<file path="config.mk">
export PLATFORM = ihp-sg13g2
export DESIGN_NAME = dut_cmd_master
export DESIGN_NICKNAME = d
export VERILOG_FILES = /design/src/rtl/dut_bus_pkg.sv /design/src/rtl/dut_cmd_fifo.sv /design/src/rtl/dut_cmd_master.sv
export SDC_FILE = /design/constraint.sdc
export NUM_CORES = 1
export LEC_CHECK = 0
export ABC_AREA = 1
export BUFFER_PORTS_ARGS = -buffer_cell sg13g2_buf_2
export CORE_MARGIN = 30
export CORE_UTILIZATION = 62
export DETAILED_ROUTE_END_ITERATION = 8
export GPL_TIMING_DRIVEN = 0
export PLACE_DENSITY = 0.86
export SLEW_MARGIN = 40
export SYNTH_ARGS = -nofsm -noshare
export SYNTH_HDL_FRONTEND = slang
export SYNTH_SLANG_ARGS = --single-unit
</file>
<file path="constraint.sdc">
create_clock -name CLK -period 3.48 [get_ports CLK]
set_input_delay 0.348 -clock CLK [delete_from_list [all_inputs] [get_ports CLK]]
set_output_delay 0.348 -clock CLK [all_outputs]
set_load 0.05 [all_outputs]
</file>
<file path="src/rtl/dut_bus_pkg.sv">
// rtl/dut_bus_pkg.sv - shared types and constants for the dut command front end
// Contents: ADDR_W, WAIT_W, op_e (OP_WRITE/OP_READ), state_e (IDLE/ISSUE/RESP), cmd_t {op, addr, data}
package dut_bus_pkg;

   localparam int ADDR_W = 3;
   localparam int WAIT_W = 16;

   typedef enum logic {
      OP_WRITE = 1'b0,
      OP_READ  = 1'b1
   } op_e;

   typedef enum logic [1:0] {
      IDLE  = 2'd0,
      ISSUE = 2'd1,
      RESP  = 2'd2
   } state_e;

   typedef struct packed {
      op_e               op;
      logic [ADDR_W-1:0] addr;
      logic              data;
   } cmd_t;

endpackage

</file>
<file path="src/rtl/dut_cmd_fifo.sv">
// rtl/dut_cmd_fifo.sv - synchronous FIFO of command structs
// Ports: clk, rst_n (async active-low), push/push_cmd (write side),
//        pop/head (read side, head is the oldest entry), full, empty
module dut_cmd_fifo
   import dut_bus_pkg::*;
#(
   parameter int DEPTH = 4
) (
   input  logic clk,
   input  logic rst_n,
   input  logic push,
   input  cmd_t push_cmd,
   input  logic pop,
   output cmd_t head,
   output logic full,
   output logic empty
);

   localparam int PTR_W = (DEPTH > 1) ? $clog2(DEPTH) : 1;

   // One extra pointer bit distinguishes full from empty when the indices match.
   logic [PTR_W:0]   wr_ptr;
   logic [PTR_W:0]   rd_ptr;
   cmd_t             mem [DEPTH];

   assign empty = (wr_ptr == rd_ptr);
   assign full  = (wr_ptr[PTR_W] != rd_ptr[PTR_W]) &&
                  (wr_ptr[PTR_W-1:0] == rd_ptr[PTR_W-1:0]);
   assign head  = mem[rd_ptr[PTR_W-1:0]];

   always_ff @(posedge clk or negedge rst_n) begin
      if (!rst_n) begin
         wr_ptr <= '0;
         rd_ptr <= '0;
      end else begin
         if (push && !full) begin
            wr_ptr <= wr_ptr + (PTR_W+1)'(1);
         end
         if (pop && !empty) begin
            rd_ptr <= rd_ptr + (PTR_W+1)'(1);
         end
      end
   end

   always_ff @(posedge clk) begin
      if (push && !full) begin
         mem[wr_ptr[PTR_W-1:0]] <= push_cmd;
      end
   end

endmodule

</file>
<file path="src/rtl/dut_cmd_master.sv">
// rtl/dut_cmd_master.sv - command sequencer driving the dut write/read method ports
// Ports: CLK, RST_N (async active-low)
//        cmd_valid/cmd_ready/cmd_op/cmd_addr/cmd_data : command input stream
//        rsp_valid/rsp_ready/rsp_addr/rsp_data/rsp_err : response output stream
//        write_address/write_data/write_en/write_rdy   : dut write method
//        read_address/read_en/read_data/read_rdy       : dut read method
//        busy : FIFO non-empty or a command in flight
module dut_cmd_master
   import dut_bus_pkg::*;
#(
   parameter int CMD_DEPTH = 4,
   parameter int TIMEOUT   = 255
) (
   input  logic              CLK,
   input  logic              RST_N,
   input  logic              cmd_valid,
   output logic              cmd_ready,
   input  logic              cmd_op,
   input  logic [ADDR_W-1:0] cmd_addr,
   input  logic              cmd_data,
   output logic              rsp_valid,
   input  logic              rsp_ready,
   output logic [ADDR_W-1:0] rsp_addr,
   output logic              rsp_data,
   output logic              rsp_err,
   output logic [ADDR_W-1:0] write_address,
   output logic              write_data,
   output logic              write_en,
   input  logic              write_rdy,
   output logic [ADDR_W-1:0] read_address,
   output logic              read_en,
   input  logic              read_data,
   input  logic              read_rdy,
   output logic              busy
);

   localparam logic [WAIT_W-1:0] TIMEOUT_CNT = WAIT_W'(TIMEOUT);

   state_e            state;
   state_e            state_n;
   cmd_t              cur;
   cmd_t              head;
   cmd_t              push_cmd;
   logic              fifo_full;
   logic              fifo_empty;
   logic              push;
   logic              pop;
   logic              done;
   logic              tmo;
   logic [WAIT_W-1:0] wait_cnt;

   // Gated by RST_N so the source sees no readiness while reset is held.
   assign cmd_ready = ~fifo_full & RST_N;
   assign push      = cmd_valid & cmd_ready;
   assign push_cmd  = '{op: op_e'(cmd_op), addr: cmd_addr, data: cmd_data};

   dut_cmd_fifo #(
      .DEPTH(CMD_DEPTH)
   ) u_fifo (
      .clk      (CLK),
      .rst_n    (RST_N),
      .push     (push),
      .push_cmd (push_cmd),
      .pop      (pop),
      .head     (head),
      .full     (fifo_full),
      .empty    (fifo_empty)
   );

   // The dut-facing address/data follow the current command, so they hold
   // the last issued values whenever no command is in ISSUE.
   assign write_address = cur.addr;
   assign read_address  = cur.addr;
   assign write_data    = cur.data;
   assign rsp_valid     = (state == RESP);
   assign busy          = ~fifo_empty | (state != IDLE);

   always_ff @(posedge CLK or negedge RST_N) begin
      if (!RST_N) begin
         state <= IDLE;
      end else begin
         state <= state_n;
      end
   end

   always_comb begin
      state_n  = state;
      pop      = 1'b0;
      done     = 1'b0;
      tmo      = 1'b0;
      write_en = 1'b0;
      read_en  = 1'b0;
      case (state)
         IDLE: begin
            if (!fifo_empty) begin
               pop     = 1'b1;
               state_n = ISSUE;
            end
         end
         ISSUE: begin
            if (cur.op == OP_WRITE) begin
               write_en = write_rdy;
               done     = write_rdy;
            end else begin
               read_en = read_rdy;
               done    = read_rdy;
            end
            // A rdy arriving in the final wait cycle still wins over the abort.
            if (done) begin
               state_n = RESP;
            end else if ((TIMEOUT != 0) && (wait_cnt == TIMEOUT_CNT)) begin
               tmo     = 1'b1;
               state_n = RESP;
            end
         end
         RESP: begin
            if (rsp_ready) begin
               if (!fifo_empty) begin
                  pop     = 1'b1;
                  state_n = ISSUE;
               end else begin
                  state_n = IDLE;
               end
            end
         end
         default: state_n = IDLE;
      endcase
   end

   always_ff @(posedge CLK or negedge RST_N) begin
      if (!RST_N) begin
         cur      <= '{op: OP_WRITE, addr: '0, data: 1'b0};
         wait_cnt <= '0;
         rsp_addr <= '0;
         rsp_data <= 1'b0;
         rsp_err  <= 1'b0;
      end else begin
         if (pop) begin
            cur      <= head;
            wait_cnt <= '0;
         end else if ((state == ISSUE) && !done) begin
            wait_cnt <= wait_cnt + WAIT_W'(1);
         end
         if (done) begin
            rsp_addr <= cur.addr;
            rsp_data <= (cur.op == OP_READ) ? read_data : 1'b0;
            rsp_err  <= 1'b0;
         end else if (tmo) begin
            rsp_addr <= cur.addr;
            rsp_data <= 1'b0;
            rsp_err  <= 1'b1;
         end
      end
   end

endmodule

</file>
==> results.md, run 1 <==
* P_sw at roughly 0.65 mW
* H-tree levels at 3
* Cell Pwr Density at about 410 nW/um2
* Initial antenna violation count at 0
* RSZ-0062 raised after global routing: false
* Share of cells above drive strength 1 at 13.1%
* Worst slew pin tran at roughly 0.34 ns
* Routed Metal3 length at 2940 um
* Synthesized flop and latch total at between 50 and 60
* Post-cts sizing count at 0
* Sink Count at 54
* Post-DRT Antenna Nets at 0
* Area Overhead vs Synth at 13.7%
* Final Util at between 70% and 80%
* WP data required at between 3 and 4 ns
* Sequential fraction of the synthesis area at 57.6%
* Post-DP HPWL at between 6000 and 7000 um
* Routed WL per cell at around 22 um
* DRC violations left at 0
* Std cell rows at 22
* Vias per cell at about 5.7
* Flop pwr share at 57.5%
* P_leak at around 140 nW
* CTS tree: done
* GRT overflow at 0
* Endpoint class of the critical path: flop
* Yosys cell types at 27
* Clock Skews at 0.00313 ns
* Iteration-0 DRC Markers at approximately 110
* Max-fanout violation count at 0
* Highest metal used: Metal5
* Worst-Skew Late Latency at roughly 0.23 ns
* Number of global-route vias before repair at between 2k and 2.5k
* Worst Setup Path Type: in -> reg
* Ant. Diodes at 0
* PortBufs at 28
* Die area at 21300 um2
* Crit path DAT at approximately 1.6 ns
* Global Route Usage Sum at under 10%
* Final setup viols at 0
* Status: finished, final reports clean
* Clock Pin Slew Worst Setup and Hold Paths at about 0.050 ns
* Metal2 wire length at between 4000 and 5000 um
* Critical Path Source Type: input port
* Routed Metal4 length at about 250 um
* Die Wd at between 100 and 150 um
* N_taps at 0
* Fin. Hold Viols at 0
* Relative slew slack at between 80 and 90%
* Synthesized instance count at between 200 and 300
* Yosys warns at 1
* IO Count at 29
* Total length of routed wires at around 8000 um
* Setup TNS at 0 ns
* Clk buf depth at 2
* Final slew viol count at 0
* First-pass GRT wire length at roughly 13000 um
* Die height at ~150 um
* Worst-path fanout max at 8
* Fin nets at between 300 and 400
* Num CTS Buffers at 9
* Vias after detailed routing at 2065
* Initial DRT Pass Iterations at 4
* CTS Hold Bufs at 0
* Min-Delay Path Class: in -> reg
* Worst VDD drop at 4.42 mV
* Final min period at about 1.5 ns
* Sw Share at between 30% and 40%
* Comb pwr share at about a third
* GP Congestion at a little under 0.5
* Max Freq at roughly 650 MHz
* Clock power frac at a little over a tenth
* Syn Std Cell Area at between 4000 and 5000 um2
* Power Internal at ~1.5 mW
* Crit share post-route at between 40% and 50%
* Mean Syn Cell Area at 15.9 um2
* CTS root buf: buf_4
* Core Footprint at slightly above 7000 um2
* Max-cap viol count at 0
* Postcts setup bufs at 0
* Starting Density at between 60 and 70%
* Largest net degree at the start of global routing at 9
stage by stage:
stage / instance area [um2] / power [mW] / hold slack, ns / cells / worst slack [ns]
after floorplan: 4730 / 1.70 / 0.264 / 308 / 2.01
final: 5220 / 2.12 / 0.285 / 360 / 1.94
after detailed placement: 5080 / 1.91 / 0.280 / 349 / 1.71
after global placement: 4980 / 1.86 / 0.276 / 336 / 1.80
after global routing: 5220 / 2.24 / 0.274 / 360 / 1.79
after CTS: 5220 / 2.13 / 0.273 / 360 / 1.97
metal layers:
metal,GRT usage [%],vias up
Metal3,7.20,45
Metal4,0,2
Metal2,14.7,930
Metal5,0,-
Metal1,-,1088
cell usage after synthesis:
cell type / instances / area share, %
nand2b_1: 11 / 2.2
dfrbpq_1: 54 / 58
nor4_1: 3 / 0.71
o21ai_1: 24 / 4.7
nor2_2: 2 / 0.47
nand4_1: 2 / 0.47
xnor2_1: 6 / 1.9
nor2_1: 33 / 5.2
xor2_1: 1 / 0.32
and4_1: 1 / 0.32
buf_4: 1 / 0.32
tiehi: 1 / 0.16
buf_1: 10 / 1.6
nor3_1: 13 / 2.6
nor4_2: 1 / 0.47
a21o_1: 1 / 0.28
a21oi_1: 11 / 2.2
nand3_1: 14 / 2.8
nand2_2: 3 / 0.71
nor2b_1: 5 / 0.99
nand2_1: 47 / 7.4
and2_1: 1 / 0.20
nor3_2: 2 / 0.71
a221oi_1: 1 / 0.32
and3_1: 2 / 0.55
inv_1: 38 / 4.5
a21oi_2: 1 / 0.32
logic make-up (layout without fill, tap and decap cells):
logic type	Yosys count	in the layout	synth area share, %
AND/OR/NAND/NOR	140	140	25.8
buffers and inverters	49	101	6.40
flip-flops	54	54	57.6
XOR/XNOR	7	7	2.21
AO/OA/AOI/OAI	38	38	7.83
other	1	20	0.158
registers in the layout (all words and copies together) (netlist names), 2 cells and up:
register,cells
u_fifo.mem,20
u_fifo.wr_ptr,3
wait_cnt,16
rsp_addr,3
u_fifo.rd_ptr,3
state,2
read_address,3
power by group through the flow:
stage	registers (mW)	clock network (mW)	logic (mW)
global placement	1.22	0	0.638
floorplan	1.25	0	0.446
global route	1.23	0.250	0.753
CTS	1.22	0.230	0.684
detailed placement	1.23	0	0.682
finish	1.22	0.223	0.676
final timing paths:
| path | slack, ns | endpoint | cells past startpoint | start |
|---|---|---|---|---|
| min in group asynchronous | 0.43 | wait_cnt[15]$_DFFE_PN0P_ | 2 | RST_N |
| hold reg to reg | 0.29 | u_fifo.mem[3][1]$_DFFE_PP_ | 2 | u_fifo.mem[3][1]$_DFFE_PP_ |
| hold / removal | 0.28 | rsp_data$_DFFE_PN0P_ | 3 | read_data |
| max in group asynchronous | 2.50 | rsp_addr[2]$_DFFE_PN0P_ | 4 | RST_N |
| setup reg to reg | 1.97 | wait_cnt[14]$_DFFE_PN0P_ | 10 | wait_cnt[0]$_DFFE_PN0P_ |
| setup / recovery | 1.94 | u_fifo.mem[3][4]$_DFFE_PP_ | 10 | RST_N |
cells in the final DEF (no fill, tap or decap):
master,count
dfrbpq_1,54
nand2_1,47
inv_1,40
nor2_1,33
buf_2,28
o21ai_1,24
buf_1,23
tiehi,20
nand3_1,14
nor3_1,13
a21oi_1,11
nand2b_1,11
buf_4,10
xnor2_1,6
nor2b_1,5
nor4_1,3
nand2_2,3
nor2_2,2
and3_1,2
nand4_1,2
nor3_2,2
xor2_1,1
and4_1,1
a21oi_2,1
nor4_2,1
a221oi_1,1
and2_1,1
a21o_1,1
worst max-delay path, cell delays in order:
cell and delay, ns:
buf_2 0.05, buf_1 0.13, buf_1 0.23, nor2b_1 0.17, nand2_1 0.11, inv_1 0.08, nand3_1 0.10, buf_1 0.13
buf_1 0.17, o21ai_1 0.12
final cells by class:
class                      count  area [um2]
timing repair buffer          41         348
tie                           20         145
buffer                        11        87.1
clock buffer                   9         131
inverter                      38         207
multi-input combinational    185        1640
clock inverter                 2        10.9
sequential                    54        2650
fill                         339        1890
(Power assumes the default switching activity.)
==> run 2, diff against run 1 <==
Settings changed: ABC_AREA 1 to 0, CORE_UTILIZATION 62 to 53, PLACE_DENSITY 0.86 to 0.77.
Clock period 3.48 ns to 1.4 ns, I/O delays scaled along.
==> run 2 against run 1 <==
Against the previous run: global-route usage down 1.0 points; cell area up 8.4%; register-to-register slack worse by 1.9 ns; synthesized cell count down 19%.
==> results.md, run 2 <==
* Syn Std Cell Area at a little under 5000 um2
* Vias after detailed routing at about 1.8k
* Share of cells above drive strength 1 at 20.1%
* Std cell rows at 25
* Worst-path fanout max at 8
* CTS root buf: buf_4
* Fin nets at 321
* Endpoint class of the critical path: flop
* Number of global-route vias before repair at roughly 1.8k
* Crit path DAT at about 1.4 ns
* Routed WL per cell at ~25 um
* Crit share post-route at 94.5%
* H-tree levels at 3
* Max reg flops at 20
* Synthesized instance count at between 200 and 250
* Synthesized flop and latch total at 54
* Ant. Diodes at 0
* N_taps at 0
* Die Wd at about 160 um
* Max-cap viol count at 0
* WP data required at 1.51 ns
* Most numerous cell in the Yosys netlist: dfrbpq_1
* Metal2 wire length at about 4300 um
* Reg2Reg Setup Slack at 0.08 ns
* Routed Metal3 length at ~3100 um
* Min-Delay Path Class: in -> reg
* GP Congestion at 0.476
* RSZ-0062 raised after global routing: false
* Worst slew pin tran at 0.300 ns
* Post-DP HPWL at slightly below 6000 um
* Yosys cell types at 35
* DRC violations left at 0
* Worst r2r path cells at 8
* First-pass GRT wire length at 11700 um
* Top cells by area, synth: dfrbpq_1 53%, mux2_1 10%, xnor2_1 4.1%
* Leading area contributor after synthesis: dfrbpq_1
* CTS Hold Bufs at 0
* Starting Density at 54.6%
* Status: finished, final reports clean
* Max-fanout violation count at 0
* Placement Cell Area at roughly 5400 um2
* Initial DRT Pass Iterations at 4
* Vias per cell at around 5.8
* Clock Skews at 0.00476 ns
* Synth top area share at a little over half
* Worst-Skew Late Latency at 0.23 ns
* Top flip-flop cell by instance count after synthesis: dfrbpq_1
* GRT overflow at 0
* Routed Metal4 length at 159 um
* WHS Endpoint: rsp_data$_DFFE_PN0P_
* Most frequent cells in the layout: 54 x dfrbpq_1, 32 x buf_2, 28 x mux2_1, 21 x buf_1, 20 x tiehi
* Critical Path Source Type: flop
* Sink Count at 54
* Initial antenna violation count at 0
* Fin. Hold Viols at 0
* Most common cell after layout, fill and taps aside: dfrbpq_1
* Final slew viol count at 0
* Area Overhead vs Synth at 14.2%
* PortBufs at 28
* Num CTS Buffers at 9
* Max Freq at approximately 760 MHz
* HP Start: read_data
* Worst Setup Path Type: reg -> reg
* P_leak at around 240 nW
* Total length of routed wires at 7580 um
* Worst VDD drop at about 5.4 mV
* Sequential fraction of the synthesis area at ~53%
* Post-route cell area at approximately 5700 um2
* Iteration-0 DRC Markers at between 90 and 100
* Clk buf depth at 2
* Setup TNS at 0 ns
* Synth cell count leaders: 54 x dfrbpq_1, 28 x mux2_1, 15 x inv_1
* Relative slew slack at 88.0%
* Die height at 157 um
* Yosys warns at 1
* Cell Pwr Density at 1020 nW/um2
* Post-DRT Antenna Nets at 0
* Final min period at 1.32 ns
* Clock Pin Slew Worst Setup and Hold Paths at roughly 0.05 ns
* Die area at between 20000 and 25000 um2
* Hold Path Cell Cnt at 3
* Global Route Usage Sum at 4.27%
* Final setup viols at 0
* Final Util at ~62%
* IO Count at 29
* Largest net degree at the start of global routing at 9
* Core Footprint at roughly 9100 um2
* Critical R2R Capture: read_address[0]$_DFFE_PN0P_
* Mean Syn Cell Area at between 20 and 25 um2
* CTS tree: done
* Worst reg2reg startpoint: u_fifo.rd_ptr[0]$_DFFE_PN0P_
-- run 2: changes by cell type in the layout (fill, tap and decap cells not counted), moves of 8 or more --
cell,previous run,this run
nand2b_1,11,3
nor3_1,13,4
o21ai_1,24,8
nand3_1,14,4
xnor2_1,6,14
mux2_1,0,28
inv_1,40,17
nor2_1,33,12
nand2_1,47,9
-- run 2: where the power goes --
| part | switching (mW) | internal (mW) | total, mW |
|---|---|---|---|
| logic | 1.02 | 1.11 | 2.13 |
| clock network | 0.311 | 0.241 | 0.552 |
| registers | 0.241 | 2.86 | 3.10 |
-- run 2: cells by family after synthesis --
group / Yosys count / synth area share [%]
buffers and inverters: 36 / 7.95
AND/OR/NAND/NOR: 69 / 14.4
flip-flops: 54 / 53.4
AO/OA/AOI/OAI: 19 / 3.70
other: 1 / 0.147
multiplexers: 34 / 14.5
XOR/XNOR: 20 / 5.86
-- run 2: how the worst max path moves through the flow --
stage | start | endpoint | slack, ns | depth (start not counted)
after CTS | wait_cnt[0]$_DFFE_PN0P_ | wait_cnt[14]$_DFFE_PN0P_ | 0.01 | 6
final | u_fifo.rd_ptr[0]$_DFFE_PN0P_ | read_address[0]$_DFFE_PN0P_ | 0.08 | 8
after global routing | u_fifo.rd_ptr[0]$_DFFE_PN0P_ | read_address[0]$_DFFE_PN0P_ | 0.01 | 8
after detailed placement | u_fifo.rd_ptr[0]$_DFFE_PN0P_ | read_address[0]$_DFFE_PN0P_ | -0.05 | 7
after global placement | RST_N | u_fifo.mem[3][2]$_DFFE_PP_ | 0.06 | 5
after floorplan | u_fifo.rd_ptr[0]$_DFFE_PN0P_ | u_fifo.mem[3][0]$_DFFE_PP_ | 0.26 | 7
-- run 2: stage by stage --
stage | hold WS [ns] | instances | power, mW | setup WS, ns
floorplan | 0.236 | 252 | 4.68 | 0.255
global placement | 0.271 | 280 | 5.08 | 0.0633
detailed placement | 0.283 | 292 | 5.18 | -0.0533
CTS | 0.0714 | 305 | 5.79 | 0.0102
global route | 0.0583 | 309 | 6.04 | 0.0149
finish | 0.0755 | 309 | 5.78 | 0.0765
-- run 2: worst max-delay path: stages (launching register included) --
cell	delay [ns]
dfrbpq_1	0.22
buf_16	0.10
xor2_1	0.13
nor3_2	0.09
nor3_2	0.10
buf_8	0.10
buf_8	0.07
buf_1	0.18
mux2_1	0.21
-- run 2: what timing repair did --
| action | 4_1_cts | 5_1_grt |
|---|---|---|
| setup endpoints to repair | 5 | 12 |
| pin swaps | 1 | 4 |
| setup buffers | 2 | 4 |
| resized for setup | 2 | 4 |
-- run 2: metal layers --
metal	vias up	part of all wire, %	track usage, %
Metal4	0	2.1	0
Metal1	981	-	-
Metal3	25	41	6.28
Metal5	-	0	0
Metal2	793	57	11.4
-- run 2: final cells by class --
cell class,count,area [um2]
timing repair buffer,46,419
multi-input combinational,142,1910
fill,458,3410
sequential,54,2650
clock inverter,2,10.9
tie,20,145
inverter,15,81.6
clock buffer,9,131
buffer,21,312
==> run 3, diff against run 2 <==
Settings changed: ABC_AREA 0 to 1, CORE_UTILIZATION 53 to 52, PLACE_DENSITY 0.77 to 0.76.
==> run 3 against run 2 <==
Against the previous run: sequential share of layout area up 2.9 points; non-clock buffer count down 4; combinational power down 19%; largest cell class unchanged.
==> results.md, run 3 (same netlist as run 1, synthesis figures left out) <==
* Crit path DAT at 1.48 ns
* Relative slew slack at about 90%
* Die area at 23700 um2
* Std cell rows at 24
* DRC violations left at 0
* Die Wd at approximately 150 um
* Initial DRT Pass Iterations at 4
* Number of global-route vias before repair at 1934
* CTS tree: done
* Num CTS Buffers at 9
* Routed WL per cell at about 21 um
* Max Freq at approximately 740 MHz
* WP data required at 1.52 ns
* GRT overflow at 0
* Most common cell after layout, fill and taps aside: dfrbpq_1
* Total length of routed wires at approximately 7600 um
* Cell Pwr Density at roughly 990 nW/um2
* Worst-path fanout max at 4
* Worst reg2reg startpoint: wait_cnt[3]$_DFFE_PN0P_
* Worst slew pin tran at between 0.2 and 0.25 ns
* WHS Endpoint: rsp_data$_DFFE_PN0P_
* CTS root buf: buf_4
* Die height at ~150 um
* CTS Hold Bufs at 0
* PortBufs at 28
* H-tree levels at 3
* First-pass GRT wire length at 12000 um
* Critical R2R Capture: wait_cnt[14]$_DFFE_PN0P_
* Hold Path Cell Cnt at 3
* Worst hold margin at roughly 0.09 ns
* Slowest-stage cell, CP: dfrbpq_1
* Clock Pin Slew Worst Setup and Hold Paths at approximately 0.050 ns
* Final min period at 1.36 ns
* Reg2Reg Setup Slack at approximately 0.044 ns
* Worst Setup Path Type: reg -> reg
* Most frequent cells in the layout: 49 x dfrbpq_1, 46 x nand2_1, 39 x inv_1, 33 x nor2_1, 31 x buf_2
* Initial antenna violation count at 0
* Max-cap viol count at 0
* Worst VDD drop at ~11 mV
* Fin. Hold Viols at 0
* Clock Skews at 0.00407 ns
* Vias after detailed routing at between 1.5k and 2k
* Crit share post-route at approximately 97%
* Status: finished, final reports clean
* Area Overhead vs Synth at 16.4%
* GP Congestion at 0.491
* Sink Count at between 50 and 60
* Core Footprint at 8490 um2
* Endpoint class of the critical path: flop
* Starting Density at between 50% and 60%
* Critical Path Source Type: flop
* N_taps at 0
* HP Start: read_data
* Final setup viols at 0
* Post-DRT Antenna Nets at 0
* Cell breakdown of the critical path: nand2_2, nor2_2, nand4_1, nor3_2, nand3_1, nor3_2, nand3_1, buf_1, nor2b_1
* Vias per cell at 5.34
* Flop pwr share at between 50 and 60%
* Fill count at ~440
* Comb pwr share at around 32%
* Largest net degree at the start of global routing at 9
* FF+latch area at around 2700 um2
* CP bufs+invs at 1
* Worst path max stage delay at 0.20 ns
* Clock power frac at between 10% and 20%
* Fin nets at around 380
* P_leak at between 200 and 250 nW
* Final slew viol count at 0
* Sw Share at between 30% and 40%
* Min-Delay Path Class: in -> reg
* Setup TNS at 0 ns
* CP delay by family, top: simple AND/OR/NAND/NOR gates
* Ant. Diodes at 0
* Share of cells above drive strength 1 at around 16%
* P_sw at roughly 1.6 mW
* Worst r2r path cells at 9
* Footprint of the multi-input gates at approximately 1700 um2
* Worst-Skew Late Latency at about 0.23 ns
* Max reg flops at 20
* Max-fanout violation count at 0
* Post-DP HPWL at approximately 6000 um
* Clk buf depth at 2
* Power Internal at around 3.7 mW
* RSZ-0062 raised after global routing: true
* Global Route Usage Sum at 4.46%
* IO Count at 29
* Iteration-0 DRC Markers at approximately 120
==> run 3: worst max path at each step <==
| stage | from | to | slack (ns) | cells after the start |
|---|---|---|---|---|
| finish | wait_cnt[3]$_DFFE_PN0P_ | wait_cnt[14]$_DFFE_PN0P_ | 0.04 | 9 |
| global route | wait_cnt[2]$_DFFE_PN0P_ | wait_cnt[15]$_DFFE_PN0P_ | -0.05 | 10 |
| CTS | wait_cnt[12]$_DFFE_PN0P_ | rsp_err$_DFFE_PN0P_ | 0.0009 | 6 |
| detailed placement | RST_N | u_fifo.mem[3][4]$_DFFE_PP_ | -0.23 | 10 |
| global placement | RST_N | u_fifo.mem[0][1]$_DFFE_PP_ | -0.06 | 6 |
| floorplan | u_fifo.wr_ptr[0]$_DFFE_PN0P_ | u_fifo.wr_ptr[2]$_DFFE_PN0P_ | 0.12 | 9 |
==> run 3: worst min-delay path: stages <==
cell and delay, ns:
buf_2 0.06, nand2_1 0.04, o21ai_1 0.05
==> run 3: power groups by stage <==
stage	Sequential (mW)	Clock, mW	Combinational (mW)
5_1_grt	3.06	0.634	1.92
3_3_place_gp	3.04	0	1.60
3_5_place_dp	3.05	0	1.69
2_1_floorplan	3.11	0	1.11
4_1_cts	3.02	0.584	1.70
6_report	3.02	0.565	1.72
==> run 3: per-stage QoR <==
stage	instances	cell area, um2	util [%]	power (mW)	setup WS [ns]
detailed placement	348	5070	59.7	4.74	-0.229
finish	371	5340	62.9	5.31	0.0440
floorplan	308	4730	-	4.22	0.125
global placement	336	4990	58.7	4.64	-0.0617
CTS	361	5230	61.6	5.30	0.000887
global route	371	5340	62.9	5.62	-0.0525
==> run 3: repair_timing <==
item                       4_1_cts  5_1_grt
gates resized for setup          2       13
setup buffers                    2       10
setup endpoints to repair       11       38
pin swaps                        1        7
==> run 3: cell type report <==
cell class	instances	area share, %
flip-flops and latches	54	49.7
plain buffers	11	1.63
tie cells	20	2.72
inverters	38	3.91
clock inverters	2	0.204
repair buffers	52	8.39
multi-input cells	185	31.0
clock buffers	9	2.45
==> run 3: layer usage <==
layer | routed length (um) | vias up | GRT usage (%)
Metal5 | 0 | - | 0
Metal2 | 4450 | 857 | 11.9
Metal3 | 3040 | 19 | 6.58
Metal4 | 147 | 0 | 0
Metal1 | - | 1105 | -
